<file path="src/rtl/regfile_write_scheduler.sv">
// regfile_write_scheduler
// Shares the register bank's single write port between the execute (A) and
// memory (B) writeback paths, and keeps per-register reservation counters
// that drive the read-after-write hazard signal seen by issue.
module regfile_write_scheduler #(
  parameter int XLEN       = 32,
  parameter int AMOUNT     = 16,
  parameter int ADDRESSLEN = 4
) (
  input  logic                  clk,
  input  logic                  rst_n,
  input  logic                  aValid,
  input  logic [ADDRESSLEN-1:0] aAddr,
  input  logic [XLEN-1:0]       aData,
  output logic                  aReady,
  input  logic                  bValid,
  input  logic [ADDRESSLEN-1:0] bAddr,
  input  logic [XLEN-1:0]       bData,
  output logic                  bReady,
  input  logic                  rsvValid,
  input  logic [ADDRESSLEN-1:0] rsvAddr,
  output logic                  rsvReady,
  input  logic [ADDRESSLEN-1:0] RAddress1,
  input  logic [ADDRESSLEN-1:0] RAddress2,
  output logic                  hazard,
  output logic [ADDRESSLEN-1:0] RWhich,
  output logic [XLEN-1:0]       dataWrite,
  output logic                  writeEnabled,
  output logic                  err
);

  // Round-robin pointer: 0 favours A, 1 favours B when both request.
  logic                  rr_b_q, rr_b_d;
  logic                  grant_a_s, grant_b_s, gnt_s;
  logic [ADDRESSLEN-1:0] gnt_addr_s;
  logic [XLEN-1:0]       gnt_data_s;
  logic                  rsv_acc_s;
  logic [1:0]            pend_q [AMOUNT];
  logic [1:0]            pend_d [AMOUNT];
  logic                  err_q, err_d;
  logic                  we_q, we_d;
  logic [ADDRESSLEN-1:0] rwhich_q, rwhich_d;
  logic [XLEN-1:0]       wdata_q, wdata_d;

  // Arbitrate the write port and select the granted address/data.
  always_comb begin
    grant_a_s = 1'b0;
    grant_b_s = 1'b0;
    if (aValid && (!bValid || !rr_b_q)) begin
      grant_a_s = 1'b1;
    end else if (bValid) begin
      grant_b_s = 1'b1;
    end else begin
      grant_a_s = 1'b0;
      grant_b_s = 1'b0;
    end
    gnt_s      = grant_a_s | grant_b_s;
    gnt_addr_s = grant_b_s ? bAddr : aAddr;
    gnt_data_s = grant_b_s ? bData : aData;
  end

  // Next pointer, write register and sticky error state.
  always_comb begin
    rr_b_d   = rr_b_q;
    we_d     = 1'b0;
    rwhich_d = rwhich_q;
    wdata_d  = wdata_q;
    if (grant_a_s) begin
      rr_b_d = 1'b1;
    end else if (grant_b_s) begin
      rr_b_d = 1'b0;
    end else begin
      rr_b_d = rr_b_q;
    end
    if (gnt_s) begin
      we_d     = 1'b1;
      rwhich_d = gnt_addr_s;
      wdata_d  = gnt_data_s;
    end else begin
      we_d = 1'b0;
    end
    err_d = err_q | (gnt_s & (pend_q[gnt_addr_s] == 2'd0));
  end

  // A reservation is refused only on a saturated counter, unless the same
  // cycle's commit frees a slot on that register.
  always_comb begin
    rsvReady  = (pend_q[rsvAddr] != 2'd3) | (gnt_s & (gnt_addr_s == rsvAddr));
    rsv_acc_s = rsvValid & rsvReady;
  end

  // Per-register outstanding-write counters; reserve and commit cancel.
  always_comb begin
    for (int r = 0; r < AMOUNT; r++) begin
      logic inc_s, dec_s;
      inc_s = rsv_acc_s & (rsvAddr == ADDRESSLEN'(r));
      dec_s = gnt_s & (gnt_addr_s == ADDRESSLEN'(r));
      pend_d[r] = pend_q[r];
      if (inc_s && dec_s) begin
        pend_d[r] = pend_q[r];
      end else if (inc_s) begin
        pend_d[r] = pend_q[r] + 2'd1;
      end else if (dec_s && (pend_q[r] != 2'd0)) begin
        pend_d[r] = pend_q[r] - 2'd1;
      end else begin
        pend_d[r] = pend_q[r];
      end
    end
  end

  // Hazard is driven purely by the outstanding counters.
  always_comb begin
    hazard = (pend_q[RAddress1] != 2'd0) | (pend_q[RAddress2] != 2'd0);
    aReady = grant_a_s;
    bReady = grant_b_s;
  end

  // State registers; reset drops any granted-but-unregistered write.
  always_ff @(posedge clk or negedge rst_n) begin
    if (!rst_n) begin
      rr_b_q   <= 1'b0;
      we_q     <= 1'b0;
      rwhich_q <= {ADDRESSLEN{1'b0}};
      wdata_q  <= {XLEN{1'b0}};
      err_q    <= 1'b0;
      for (int r = 0; r < AMOUNT; r++) begin
        pend_q[r] <= 2'd0;
      end
    end else begin
      rr_b_q   <= rr_b_d;
      we_q     <= we_d;
      rwhich_q <= rwhich_d;
      wdata_q  <= wdata_d;
      err_q    <= err_d;
      for (int r = 0; r < AMOUNT; r++) begin
        pend_q[r] <= pend_d[r];
      end
    end
  end

  assign writeEnabled = we_q;
  assign RWhich       = rwhich_q;
  assign dataWrite    = wdata_q;
  assign err          = err_q;

endmodule

</file>
<file path="config.mk">
export PLATFORM = ihp-sg13g2
export DESIGN_NAME = regfile_write_scheduler
export DESIGN_NICKNAME = d
export VERILOG_FILES = /design/src/rtl/regfile_write_scheduler.sv
export SDC_FILE = /design/constraint.sdc
export NUM_CORES = 1
export LEC_CHECK = 0
export ABC_AREA = 1
export BUFFER_PORTS_ARGS = -buffer_cell sg13g2_buf_1
export CORE_MARGIN = 20
export CORE_UTILIZATION = 24
export CTS_BUF_LIST = sg13g2_buf_4
export CTS_CLUSTER_SIZE = 5
export DETAILED_ROUTE_END_ITERATION = 8
export GPL_ROUTABILITY_DRIVEN = 0
export SLEW_MARGIN = 10
export SYNTH_ARGS = -nofsm -noshare
export SYNTH_HDL_FRONTEND = slang
export SYNTH_SLANG_ARGS = --single-unit
export TNS_END_PERCENT = 10
</file>
<file path="constraint.sdc">
create_clock -name clk -period 1.65 [get_ports clk]
set_input_delay 0.165 -clock clk [delete_from_list [all_inputs] [get_ports clk]]
set_output_delay 0.165 -clock clk [all_outputs]
set_load 0.01 [all_outputs]
</file>
* Word level (Yosys, flattened, before mapping)
Cells that the tools add are included.
Word-level totals: memory bits (writable) 0, word-level logic and storage cells 290, output and inout port bits 42, memories kept 0, flip-flop bits (word level) 71, bits in latches 0, memory bits (read-only) 0
Cells by class: eq/ne operators 32, reduce and logical (&&, ||, !) cells 90, divide/modulo/power cells 0, shift operators 0, multipliers 0, add/subtract/negate cells 32, $lt $le $gt $ge 4, bitwise operators 59, multiplexer cells 52
Operators by type and width (count):
- 2-to-1 mux 2 bit | 40
- nonzero test 2 bit | 35
- == test 4 bit (second input constant) | 16
- bitwise AND 1 bit | 35
- logical AND 1 bit | 33
- adder 2 x 1 -> 2 bit (second input constant) | 16
- binary-select mux 2 bit (select 4 bit) | 4
- == test 4 x 3 -> 1 bit (second input constant) | 8
- 2-to-1 mux 32 bit | 1
- AND reduction 2 bit | 16
- subtractor 2 x 1 -> 2 bit (second input constant) | 16
- >= comparator 5 bit (second input constant) | 4
- inverter 4 -> 5 bit | 4
- == test 4 x 2 -> 1 bit (second input constant) | 4
- inverter 1 bit | 16
- == test 4 x 1 -> 1 bit (second input constant) | 2
- logical NOT 4 bit | 2
- 2-to-1 mux 1 bit | 6
- == test 4 bit | 1
- 2-to-1 mux 4 bit | 1
- OR 1 bit | 4
- logical NOT 1 bit | 2
- logical NOT 2 bit | 1
- inequality test 2 bit (second input constant) | 1
- logical OR 1 bit | 1

* Logic depth before layout (Yosys ltp)
Gate-level depths: netlist (run 1).
depth in word-level cells 13, mapped depth 18

* Worst setup path after synthesis (run 1)
Ideal clock, no wire load.
path type reg2reg, from register rr_b_q, to register pend_q[29] in the netlist's numbering, slack 0.267 ns, stages on the path, launching flop included 16, arrival 1.265 ns, required time 1.532 ns, period minus slack after synthesis 1.383 ns, cell sequence dfrbpq_1 o21ai_1 buf_8 nand2_1 nand3_1 nand2_2 nor2_2 nand3_1 nand2_2 buf_8 nand3_1 nor2_2 inv_2 nor2_2 nor2_1 nor2_2
On the way: longest elaborated chain between the ends 13, elaborated cells between the ends (all ways) 20
Ends and longest elaborated chain:
- start: declaration | RTL line 33 | logic rr_b_q, rr_b_d;
- start signal: assignment | RTL line 130 | rr_b_q <= rr_b_d;
- logical NOT 1 bit * | RTL line 49 | if (aValid && (!bValid || !rr_b_q)) begin
- logical OR 1 bit * | RTL line 49
- logical AND 1 bit * | RTL line 49
- 2-to-1 mux 1 bit | RTL line 49
- 2-to-1 mux 4 bit | RTL line 58 | gnt_addr_s = grant_b_s ? bAddr : aAddr;
- == test 4 bit | RTL line 88 | rsvReady = (pend_q[rsvAddr] != 2'd3) | (gnt_s & (gnt_addr_s == rsvAddr));
- bitwise AND 1 bit * | RTL line 88
- OR 1 bit * | RTL line 88
- via rsvReady | RTL line 22 | output logic rsvReady,
- bitwise AND 1 bit * | RTL line 89 | rsv_acc_s = rsvValid & rsvReady;
- bitwise AND 1 bit * | RTL line 96 | inc_s = rsv_acc_s & (rsvAddr == ADDRESSLEN'(r));
- logical AND 1 bit | RTL line 99 | if (inc_s && dec_s) begin
- inverter 1 bit (no line)
- AND reduction 2 bit (no line)
- end signal: indexed assignment | RTL line 136 | pend_q[r] <= pend_d[r];
- end: declaration | RTL line 38 | logic [1:0] pend_q [AMOUNT];
Mark *: on every way through the listed nets, which the timed path passes. The rest lies on a longest branch. A chain may end at the register's enable or synchronous reset.

* Final worst setup path (run 1)
from register rr_b_q, to register pend_q[22] in the netlist's numbering
On the way: longest elaborated chain between the ends 13, elaborated cells between the ends (all ways) 20
Ends and longest elaborated chain (RTL line):
- logical NOT 1 bit * | 49
- logical OR 1 bit * | 49
- logical AND 1 bit * | 49
- 2-to-1 mux 1 bit | 49
- 2-to-1 mux 4 bit | 58
- == test 4 bit | 88
- bitwise AND 1 bit | 88
- OR 1 bit | 88
- bitwise AND 1 bit | 89
- bitwise AND 1 bit | 96
- logical AND 1 bit | 99
- inverter 1 bit (no line)
- AND reduction 2 bit (no line)
Every way passes the cells marked *; elsewhere a longest branch is shown, timed or not.

==> impl_metrics.yaml, run 1 <==
run_status:
  status: "complete, but fails checks"
  violations: "max-fanout violations"
sta:
  clock.fmax_mhz: 632
  rsz0062_at_grt: "yes"
  skew_ns: 0.0122
  slew_violations: 0
  hold_violations: 0
  slew_headroom_pct: 86.1
  tightest_slew_ns: 0.348
  setup_viol: 0
  hold-worst-slack_ns: 0.0468
  period_needed_ns: 1.58
  drv_fanout: 1
  fin_crit_sh_pct: 95.9
global_routing:
  grtUsagemetal3_pct: 8.52
  grtUsagemetal2_pct: 14.5
  antenna_found_initial: 0
  busiest_layer: "Metal2"
  gr-total-overflow: 0
  grt_max_degree: 17
  grt_usage_pct: 5.66
  use_metal4_pct: 0.306
  grt_pass1_vias: 5048
  grt_pass1_wl_um: 33600
pwr:
  p_comb_share_pct: 26.3
  power_frac_seq_pct: 58.6
  intPower_w: 0.00379
  power.switching_w: 0.00158
  netSwitchingFraction_pct: 29.4
  ir_drop_uv: 13900
  p_leak_nw: 1510
  p_clk_share_pct: 15.1
  powerDensity_nw_per_um2: 532
  power_w: 0.00537
route:
  drtPass1Iterations: 4
  wl_per_cell_um: 24.7
  dr.first_iter.drc_count: 240
  ant_nets: 0
  finalWirelength_um: 22000
  via_per_inst: 5.75
  drcViolationCount: 0
  vias: 5126
logic_synthesis:
  ys_seq_area_share_pct: 41.1
  synth-main-ff-cell: "dfrbpq_1"
  yosys.area.top_type: "dfrbpq_1"
  synth_common_cells: "107 x nand2_1, 105 x inv_1, 85 x nor2_1"
  avgSynthCellArea_um2: 12.4
  yosysWarnings: 1
  syn-num-nets: 769
  synth_area_um2: 8460
  ys_ff_latch: 71
  synthCells: 680
  yosys.area.top_type_share_pct: 41.1
  synth_area_leaders: "dfrbpq_1 41%, nand2_1 9.2%, nor2_1 7.3%"
  yosysUniqueCellTypes: 26
  post-synth-top-count-cell: "nand2_1"
floorplanning:
  start_util_pct: 24.9
  coreArea_um2: 34000
  n_tap_cell: 0
  rows: 48
  die-area_um2: 51900
  die_h_um: 228
  die-width_um: 228
  pin_count: 131
clocking:
  clock-sinks: 71
  clkLatencyLatePin_ns: 0.29
  hold_buffers: 0
  tritoncts: "done"
  h-tree-depth: 4
  cts_made_buffers: 17
  root_buffer: "buf_4"
  clockBufferDepth: 2
  path_clk_slew_ns: 0.05
cells_and_area:
  syn_to_final_growth_pct: 19.3
  diodes: 0
  multi_input_area_um2: 4130
  layout-drive-gt1-share_pct: 7.97
  utilization_pct: 29.7
  fin_nets: 973
  seq_area_um2: 3480
  nFillCells: 2375
  instances_no_fill: 891
min_path:
  worst_hold_path.num_cells: 3
  min_from: "bData[8]"
  holdPathEnd: "dataWrite[8]"
  min_path_type: "in2reg"
setup_path:
  reg2regPathDepth: 15
  r2r_setup_slack_ns: 0.07
  cp.arrival_ns: 1.75
  path_class: "reg2reg"
  r2r-start: "rr_b_q"
  worstPathRequired_ns: 1.82
  reg2reg_to: "pend_q[22]"
  startpoint_type: "flop"
  cp-end-kind: "flop"
  crit_path_max_fanout: 5
placement:
  post-place-cells: 859
  dp_hpwl_um: 18600
  portBuffers: 130
flow_run:
  cap_violations: 0
cell type report:
| type | instances | area share, % |
|---|---|---|
| Sequential cell | 71 | 34.5 |
| Multi-Input combinational cell | 472 | 40.9 |
| Clock inverter | 9 | 0.485 |
| Inverter | 114 | 6.33 |
| Clock buffer | 17 | 2.44 |
| Timing Repair Buffer | 208 | 15.4 |
stage by stage:
step | area [µm²] | TNS [ns] | worst slack, ns
floorplan | 8460 | 0 | 0.267
global placement | 9730 | 0 | 0.0384
detailed placement | 9730 | 0 | 0.00741
CTS | 10000 | 0 | 0.0170
global route | 10100 | -0.300 | -0.0512
finish | 10100 | 0 | 0.0672
state kept, by name (all words and copies together), names as in the netlist:
signal and cells:
RWhich 4, dataWrite 32, err 1, pend_q 32, rr_b_q 1, writeEnabled 1
critical path, cell delays in order (launching register included):
cell	delay, ns
dfrbpq_2	0.20
o21ai_1	0.11
buf_2	0.12
buf_2	0.09
nand2b_2	0.05
nand3_1	0.06
nand2_2	0.05
nor2b_2	0.05
nand3_1	0.10
nand2_2	0.08
nand2_2	0.10
nor2_2	0.18
nand3_1	0.15
nand2_1	0.06
nand2_1	0.05
nand2_1	0.03
power by group through the flow:
stage               combinational (W)  sequential (W)  clock [W]
floorplan                    0.000905         0.00310          0
global placement              0.00138         0.00317          0
detailed placement            0.00139         0.00317          0
CTS                           0.00139         0.00314   0.000837
global route                  0.00159         0.00319   0.000910
finish                        0.00141         0.00315   0.000812
routing by layer:
| layer | vias to the layer above | wire length (µm) | share of wire [%] |
|---|---|---|---|
| Metal5 | - | 12 | 0.055 |
| Metal4 | 2 | 921 | 4.2 |
| Metal3 | 127 | 9100 | 41 |
| Metal2 | 2313 | 11900 | 54 |
| Metal1 | 2684 | - | - |
layout by cell type, fill, tap and decap left out, types with 2 or more instances in the layout:
cell type | Yosys | routed
buf_1 | 17 | 200
inv_1 | 105 | 113
nand2_1 | 107 | 106
nor2_1 | 85 | 82
dfrbpq_1 | 71 | 70
o21ai_1 | 64 | 64
a21oi_1 | 48 | 48
a22oi_1 | 43 | 43
nand3_1 | 41 | 41
buf_4 | 2 | 20
nor2_2 | 15 | 18
nor3_1 | 18 | 18
nor2b_1 | 16 | 16
nand2_2 | 10 | 11
inv_2 | 9 | 10
nand4_1 | 8 | 8
nand2b_1 | 6 | 6
nand2b_2 | 4 | 4
buf_2 | 1 | 4
a21o_1 | 2 | 2
worst max-delay path by stage:
stage / endpoint / start / slack (ns) / depth (start not counted)
global route: pend_q[22] / rr_b_q / -0.05 / 15
global placement: pend_q[4] / aValid / 0.04 / 14
finish: pend_q[22] / rr_b_q / 0.07 / 15
CTS: rsvReady / rr_b_q / 0.02 / 10
floorplan: pend_q[29] / rr_b_q / 0.27 / 15
detailed placement: pend_q[18] / aValid / 0.007 / 15
kinds of logic (layout without fill, tap and decap cells):
logic type | count (synthesis) | after routing | share of synthesized area [%]
AOI/OAI and AO/OA | 158 | 158 | 18.0
buffers and inverters | 137 | 348 | 10.3
DFF | 71 | 71 | 41.1
and+or+nand+nor | 314 | 314 | 30.6
what timing repair did:
action | in CTS | in global routing
setup buffers | 0 | 6
endpoints found under the setup margin | 1 | 26
gates resized for setup | 1 | 8
pin swaps | 0 | 9
No activity file was read; power rests on OpenSTA's default activity.
==> run 2, diff against run 1 <==
BUFFER_PORTS_ARGS = unset   (was -buffer_cell sg13g2_buf_1)
CORE_MARGIN = 22   (was 20)
DONT_BUFFER_PORTS = 1   (was unset)
==> run 2 against run 1 <==
The run ends with negative hold slack, max-fanout violations unresolved. Clock power rose by 2.7%. Design area fell by 2.4%. Sequential share of layout area grew 0.83 points. Count of clock-buffer cells in the layout did not move. Critical endpoint is now rsvReady. Largest cell class unchanged. Highest routed layer unchanged.
==> impl_metrics.yaml, run 2 (synthesis results as in run 1) <==
sta:
  skew_ns: 0.0106
  drv_fanout: 1
  tightest_slew_ns: 0.284
  rsz0062_at_grt: "yes"
  tns_ns: 0
  period_needed_ns: 1.57
  setup_viol: 0
  slew_headroom_pct: 88.7
  hold-worst-slack_ns: -0.00953
  slew_violations: 0
  hold_violations: 5
  clock.fmax_mhz: 635
  fin_crit_sh_pct: 95.4
flow_run:
  cap_violations: 0
pwr:
  powerDensity_nw_per_um2: 542
  power_w: 0.00534
  ir_drop_uv: 13200
  p_leak_nw: 1580
setup_path:
  slowest_stage: "dfrbpq_2"
  r2r_setup_slack_ns: 0.08
  cpPeakStageDelay_ns: 0.20
  worstPathRequired_ns: 1.48
  r2r-start: "rr_b_q"
  startpoint_type: "flop"
  crit_path_max_fanout: 6
  reg2regPathDepth: 13
  reg2reg_to: "pend_q[23]"
  cp.arrival_ns: 1.41
  cp-startpoint: "rr_b_q"
  path_cells: "o21ai_1 -> buf_2 -> nand2b_1 -> nand3_1 -> nand2_1 -> nor2_2 -> nand3_1 -> nand2_2 -> buf_4 -> buf_4"
  endpoint: "rsvReady"
  cp-end-kind: "primary output"
  path_class: "reg2out"
global_routing:
  antenna_found_initial: 0
  gr-total-overflow: 0
  grt_pass1_vias: 4745
  grt_usage_pct: 5.40
  grt_pass1_wl_um: 33000
  grt_max_degree: 72
placement:
  dp_hpwl_um: 17200
  post_dp_cell_area_um2: 8540
  portBuffers: 0
run_status:
  violations: "negative hold slack, max-fanout violations"
  status: "complete, but fails checks"
cells_and_area:
  final_cell_mix: "113 x inv_1, 107 x nand2_1, 82 x nor2_1"
  layout-drive-gt1-share_pct: 9.28
  syn_to_final_growth_pct: 16.5
  diodes: 0
  final_common_cell: "inv_1"
  final_area_um2: 9860
  fin_nets: 869
  utilization_pct: 28.4
floorplanning:
  rows: 49
  die-area_um2: 53700
  die_h_um: 232
  n_tap_cell: 0
  coreArea_um2: 34700
  die-width_um: 232
  start_util_pct: 24.4
  pin_count: 131
clocking:
  h-tree-depth: 4
  tritoncts: "done"
  path_clk_slew_ns: 0.05
  clock-sinks: 71
  cts_made_buffers: 17
  clkLatencyLatePin_ns: 0.29
  root_buffer: "buf_4"
  clockBufferDepth: 2
route:
  via_per_inst: 6.30
  dr.first_iter.drc_count: 447
  wl_per_cell_um: 28.6
  drcViolationCount: 0
  vias: 4956
  drtPass1Iterations: 4
  finalWirelength_um: 22500
  ant_nets: 0
min_path:
  min_path_type: "in2async"
## run 2: cell type report
| cell class | instances | area (µm²) |
|---|---|---|
| Inverter | 114 | 639 |
| Multi-Input combinational cell | 472 | 4140 |
| Clock buffer | 17 | 247 |
| Sequential cell | 71 | 3480 |
| Fill cell | 2411 | 24800 |
| Clock inverter | 9 | 49.0 |
| Timing Repair Buffer | 104 | 1310 |
## run 2: worst min-delay path by stage
stage               from       endpoint  slack, ns  depth (start not counted)
5_1_grt        aData[14]  dataWrite[14]     0.0007                          2
3_5_place_dp    bData[8]   dataWrite[8]       0.28                          2
6_report           rst_n      pend_q[0]      -0.01                          0
4_1_cts        aData[31]  dataWrite[31]     0.0007                          2
2_1_floorplan      rst_n      RWhich[0]       0.26                          0
3_3_place_gp   bData[17]  dataWrite[17]       0.28                          2
## run 2: metrics by stage
step | std cells | worst slack, ns
finish | 787 | 0.0751
floorplan | 680 | 0.267
global route | 787 | -0.0727
detailed placement | 695 | 0.0442
global placement | 695 | 0.100
CTS | 768 | 0.000651
## run 2: power by group
part	switching, W	internal (W)
registers	0.000278	0.00290
clock network	0.000441	0.000392
logic	0.000815	0.000519
## run 2: metal layers
metal   track usage [%]  wire [µm]  vias up
Metal1                -          -     2473
Metal2             14.3      12200     2266
Metal3             7.88       8810      215
Metal4            0.163       1470        2
Metal5                0          8        -
## run 2: critical path: cells and delay by family (launching register included)
kind,cells,cell delay [ns]
AOI/OAI and AO/OA,1,0.12
buffers and inverters,3,0.35
DFF,1,0.20
and+or+nand+nor,6,0.45
## run 2: timing repair
| action | CTS | global route |
|---|---|---|
| hold buffers | 45 | 10 |
| resized for setup | 1 | 10 |
| endpoints found under the setup margin | 1 | 30 |
| pin swaps | 0 | 2 |
| endpoints found under the hold margin | 32 | 10 |
| setup buffers | 2 | 9 |
==> run 3, diff against run 2 <==
ABC_AREA = unset   (was 1)
SLEW_MARGIN = unset   (was 10)
==> run 3 against run 2 <==
The run still ends with negative hold slack, max-fanout violations unresolved. Setup slack gained 0.027 ns. Via count rose by 3.7%. Flip-flop and latch count stayed put. Count of clock-buffer cells in the layout stayed put. Clock skew rose by 0.0027 ns. Global-route usage is 0.21 points lower. Synthesized cell count decreased by 7.8%. Synthesized area grew 15%. Core utilization fell by 2.4 points. Wire length rose by 9.6%. Combinational power increased by 22%. Highest routed layer is now Metal4.
==> impl_metrics.yaml, run 3 <==
run_status:
  status: "complete, but fails checks"
  violations: "negative hold slack, max-fanout violations"
sta:
  hold_violations: 17
  fin_crit_sh_pct: 93.8
  drv_fanout: 1
  skew_ns: 0.0134
  tightest_slew_ns: 0.461
  period_needed_ns: 1.55
  setup_viol: 0
  hold-worst-slack_ns: -0.0114
  slew_headroom_pct: 81.6
  slew_violations: 0
  rsz0062_at_grt: "yes"
  clock.fmax_mhz: 646
setup_path:
  crit_path_max_fanout: 8
  reg2regPathDepth: 10
  slowest_stage: "dfrbpq_2"
  cpPeakStageDelay_ns: 0.20
  path_class: "reg2reg"
  startpoint_type: "flop"
  cp.arrival_ns: 1.72
  cp-end-kind: "flop"
  path_cells: "nand2b_2 -> nand2_2 -> buf_1 -> a22oi_1 -> buf_2 -> buf_1 -> and4_1 -> nand3b_1 -> a22oi_1 -> nand3b_1"
  worstPathRequired_ns: 1.83
floorplanning:
  die_h_um: 246
  n_tap_cell: 0
  die-area_um2: 60300
  coreArea_um2: 40300
  die-width_um: 246
  start_util_pct: 24.2
  rows: 53
  pin_count: 131
logic_synthesis:
  post-synth-top-count-cell: "dfrbpq_1"
  synthCells: 627
  synthSimpleGateAreaFrac_pct: 30.0
  ys_seq_area_share_pct: 35.7
  synth_compound_area_share_pct: 13.5
  yosysUniqueCellTypes: 35
  avgSynthCellArea_um2: 15.6
  synth_xor_area_share_pct: 0.298
  ys_ff_latch: 71
  synth_area_leaders: "dfrbpq_1 36%, mux4_1 9.0%, nand4_1 5.4%"
  yosysWarnings: 1
  yosys.area.top_type_share_pct: 35.7
  synth-main-ff-cell: "dfrbpq_1"
  yosys.area.top_type: "dfrbpq_1"
  syn-num-nets: 716
  synth_area_um2: 9750
  synth_common_cells: "71 x dfrbpq_1, 67 x nor2_1, 53 x o21ai_1"
  synthMuxAreaShare_pct: 10.3
  synth_comb_area_leader: "simple AND/OR/NAND/NOR gates"
pwr:
  p_comb_share_pct: 27.9
  intPower_w: 0.00415
  powerDensity_nw_per_um2: 553
  p_leak_nw: 1910
  ir_drop_uv: 8940
  power_frac_seq_pct: 57.5
  netSwitchingFraction_pct: 28.4
  p_clk_share_pct: 14.6
  power.switching_w: 0.00165
cells_and_area:
  instances_no_fill: 693
  final_common_cell: "dfrbpq_1"
  final_cell_mix: "69 x dfrbpq_1, 67 x nor2_1, 60 x buf_1"
  syn_to_final_growth_pct: 7.59
  fin_nets: 775
  final_area_um2: 10500
  diodes: 0
  nFillCells: 2718
  layout-drive-gt1-share_pct: 8.37
placement:
  post-place-cells: 615
  post_dp_cell_area_um2: 9460
  portBuffers: 0
  dp_hpwl_um: 18500
clocking:
  h-tree-depth: 4
  clock-sinks: 71
  tritoncts: "done"
  clockBufferDepth: 2
  path_clk_slew_ns: 0.05
  clkLatencyLatePin_ns: 0.30
  cts_made_buffers: 17
  root_buffer: "buf_4"
route:
  vias: 5141
  drcViolationCount: 0
  dr.first_iter.drc_count: 327
  finalWirelength_um: 24700
  ant_nets: 0
  drtPass1Iterations: 4
  wl_per_cell_um: 35.6
  via_per_inst: 7.42
min_path:
  min_path_type: "in2async"
global_routing:
  grt_pass1_wl_um: 36000
  gr-total-overflow: 0
  grt_max_degree: 72
  antenna_found_initial: 0
  grt_usage_pct: 5.19
  grt_pass1_vias: 4921
flow_run:
  cap_violations: 0
-- run 3: cell count changes after synthesis, sizes merged, moves of 23 or more --
cell,before,now
nand2,117,23
inv,114,41
buf,23,70
a21oi,49,7
nand4,8,48
a221oi,0,34
nor2,100,67
nand3b,1,30
nand2b,10,38
a22oi,43,19
mux4,0,23
-- run 3: cell type report --
class                      instances  area, µm²  share of cell area [%]
clock buffer                      17        247                    2.35
inverter                          41        225                    2.14
clock inverter                     9       49.0                   0.467
sequential                        71       3480                    33.2
timing repair buffer             110       1210                    11.6
multi-input combinational        445       5280                    50.3
-- run 3: worst paths after layout --
kind / from / endpoint / slack (ns)
worst min register to register: err / err / 0.33
min in group clk: bValid / dataWrite[0] / 0.05
worst max register to register: rr_b_q / pend_q[26] / 0.10
worst max-delay path: rr_b_q / pend_q[26] / 0.10
max in group asynchronous: rst_n / dataWrite[15] / 1.60
worst min-delay path: rst_n / pend_q[25] / -0.01
-- run 3: kinds of logic (layout without fill, tap and decap cells) --
| group | count (synthesis) | in the layout |
|---|---|---|
| and+or+nand+nor | 295 | 295 |
| AOI/OAI and AO/OA | 118 | 118 |
| buffers and inverters | 111 | 177 |
| DFF | 71 | 71 |
| muxes | 30 | 30 |
| xor gates and xnor gates | 2 | 2 |
-- run 3: what timing repair did --
action / 4_1_cts / 5_1_grt
endpoints found under the setup margin: 2 / 21
endpoints found under the hold margin: 32 / 0
resized for setup: 3 / 9
setup buffers: 5 / 15
hold buffers: 32 / 0
pin swaps: 4 / 7
-- run 3: critical path: cells and delay by family, from the launching register on --
kind / cells / cell delay (ns)
and+or+nand+nor: 5 / 0.60
DFF: 1 / 0.20
buffers and inverters: 3 / 0.37
AOI/OAI and AO/OA: 2 / 0.24
-- run 3: through the flow --
step | util (%) | TNS (ns) | worst slack [ns] | hold WS [ns] | power [W]
after CTS | 25.6 | 0 | 0.0195 | 0.0300 | 0.00575
after global placement | 23.5 | 0 | 0.0517 | 0.279 | 0.00479
after detailed placement | 23.5 | -0.0318 | -0.0318 | 0.280 | 0.00484
after global routing | 26.0 | -0.0591 | -0.0233 | 0.00979 | 0.00608
after floorplan | - | 0 | 0.244 | 0.262 | 0.00455
final | 26.0 | 0 | 0.102 | -0.0114 | 0.00580
-- run 3: metal layers --
layer   up-vias  track usage [%]  wire (µm)
Metal4        0            0.136        998
Metal1     2508                -          -
Metal3      177             8.88      11900
Metal2     2456             12.1      11700
Metal5        -                0          0
-- run 3: power groups by stage --
| stage | sequential [W] | clock (W) | combinational [W] |
|---|---|---|---|
| finish | 0.00333 | 0.000849 | 0.00162 |
| global placement | 0.00335 | 0 | 0.00145 |
| global route | 0.00339 | 0.000939 | 0.00176 |
| detailed placement | 0.00335 | 0 | 0.00149 |
| CTS | 0.00333 | 0.000870 | 0.00155 |
| floorplan | 0.00309 | 0 | 0.00146 |
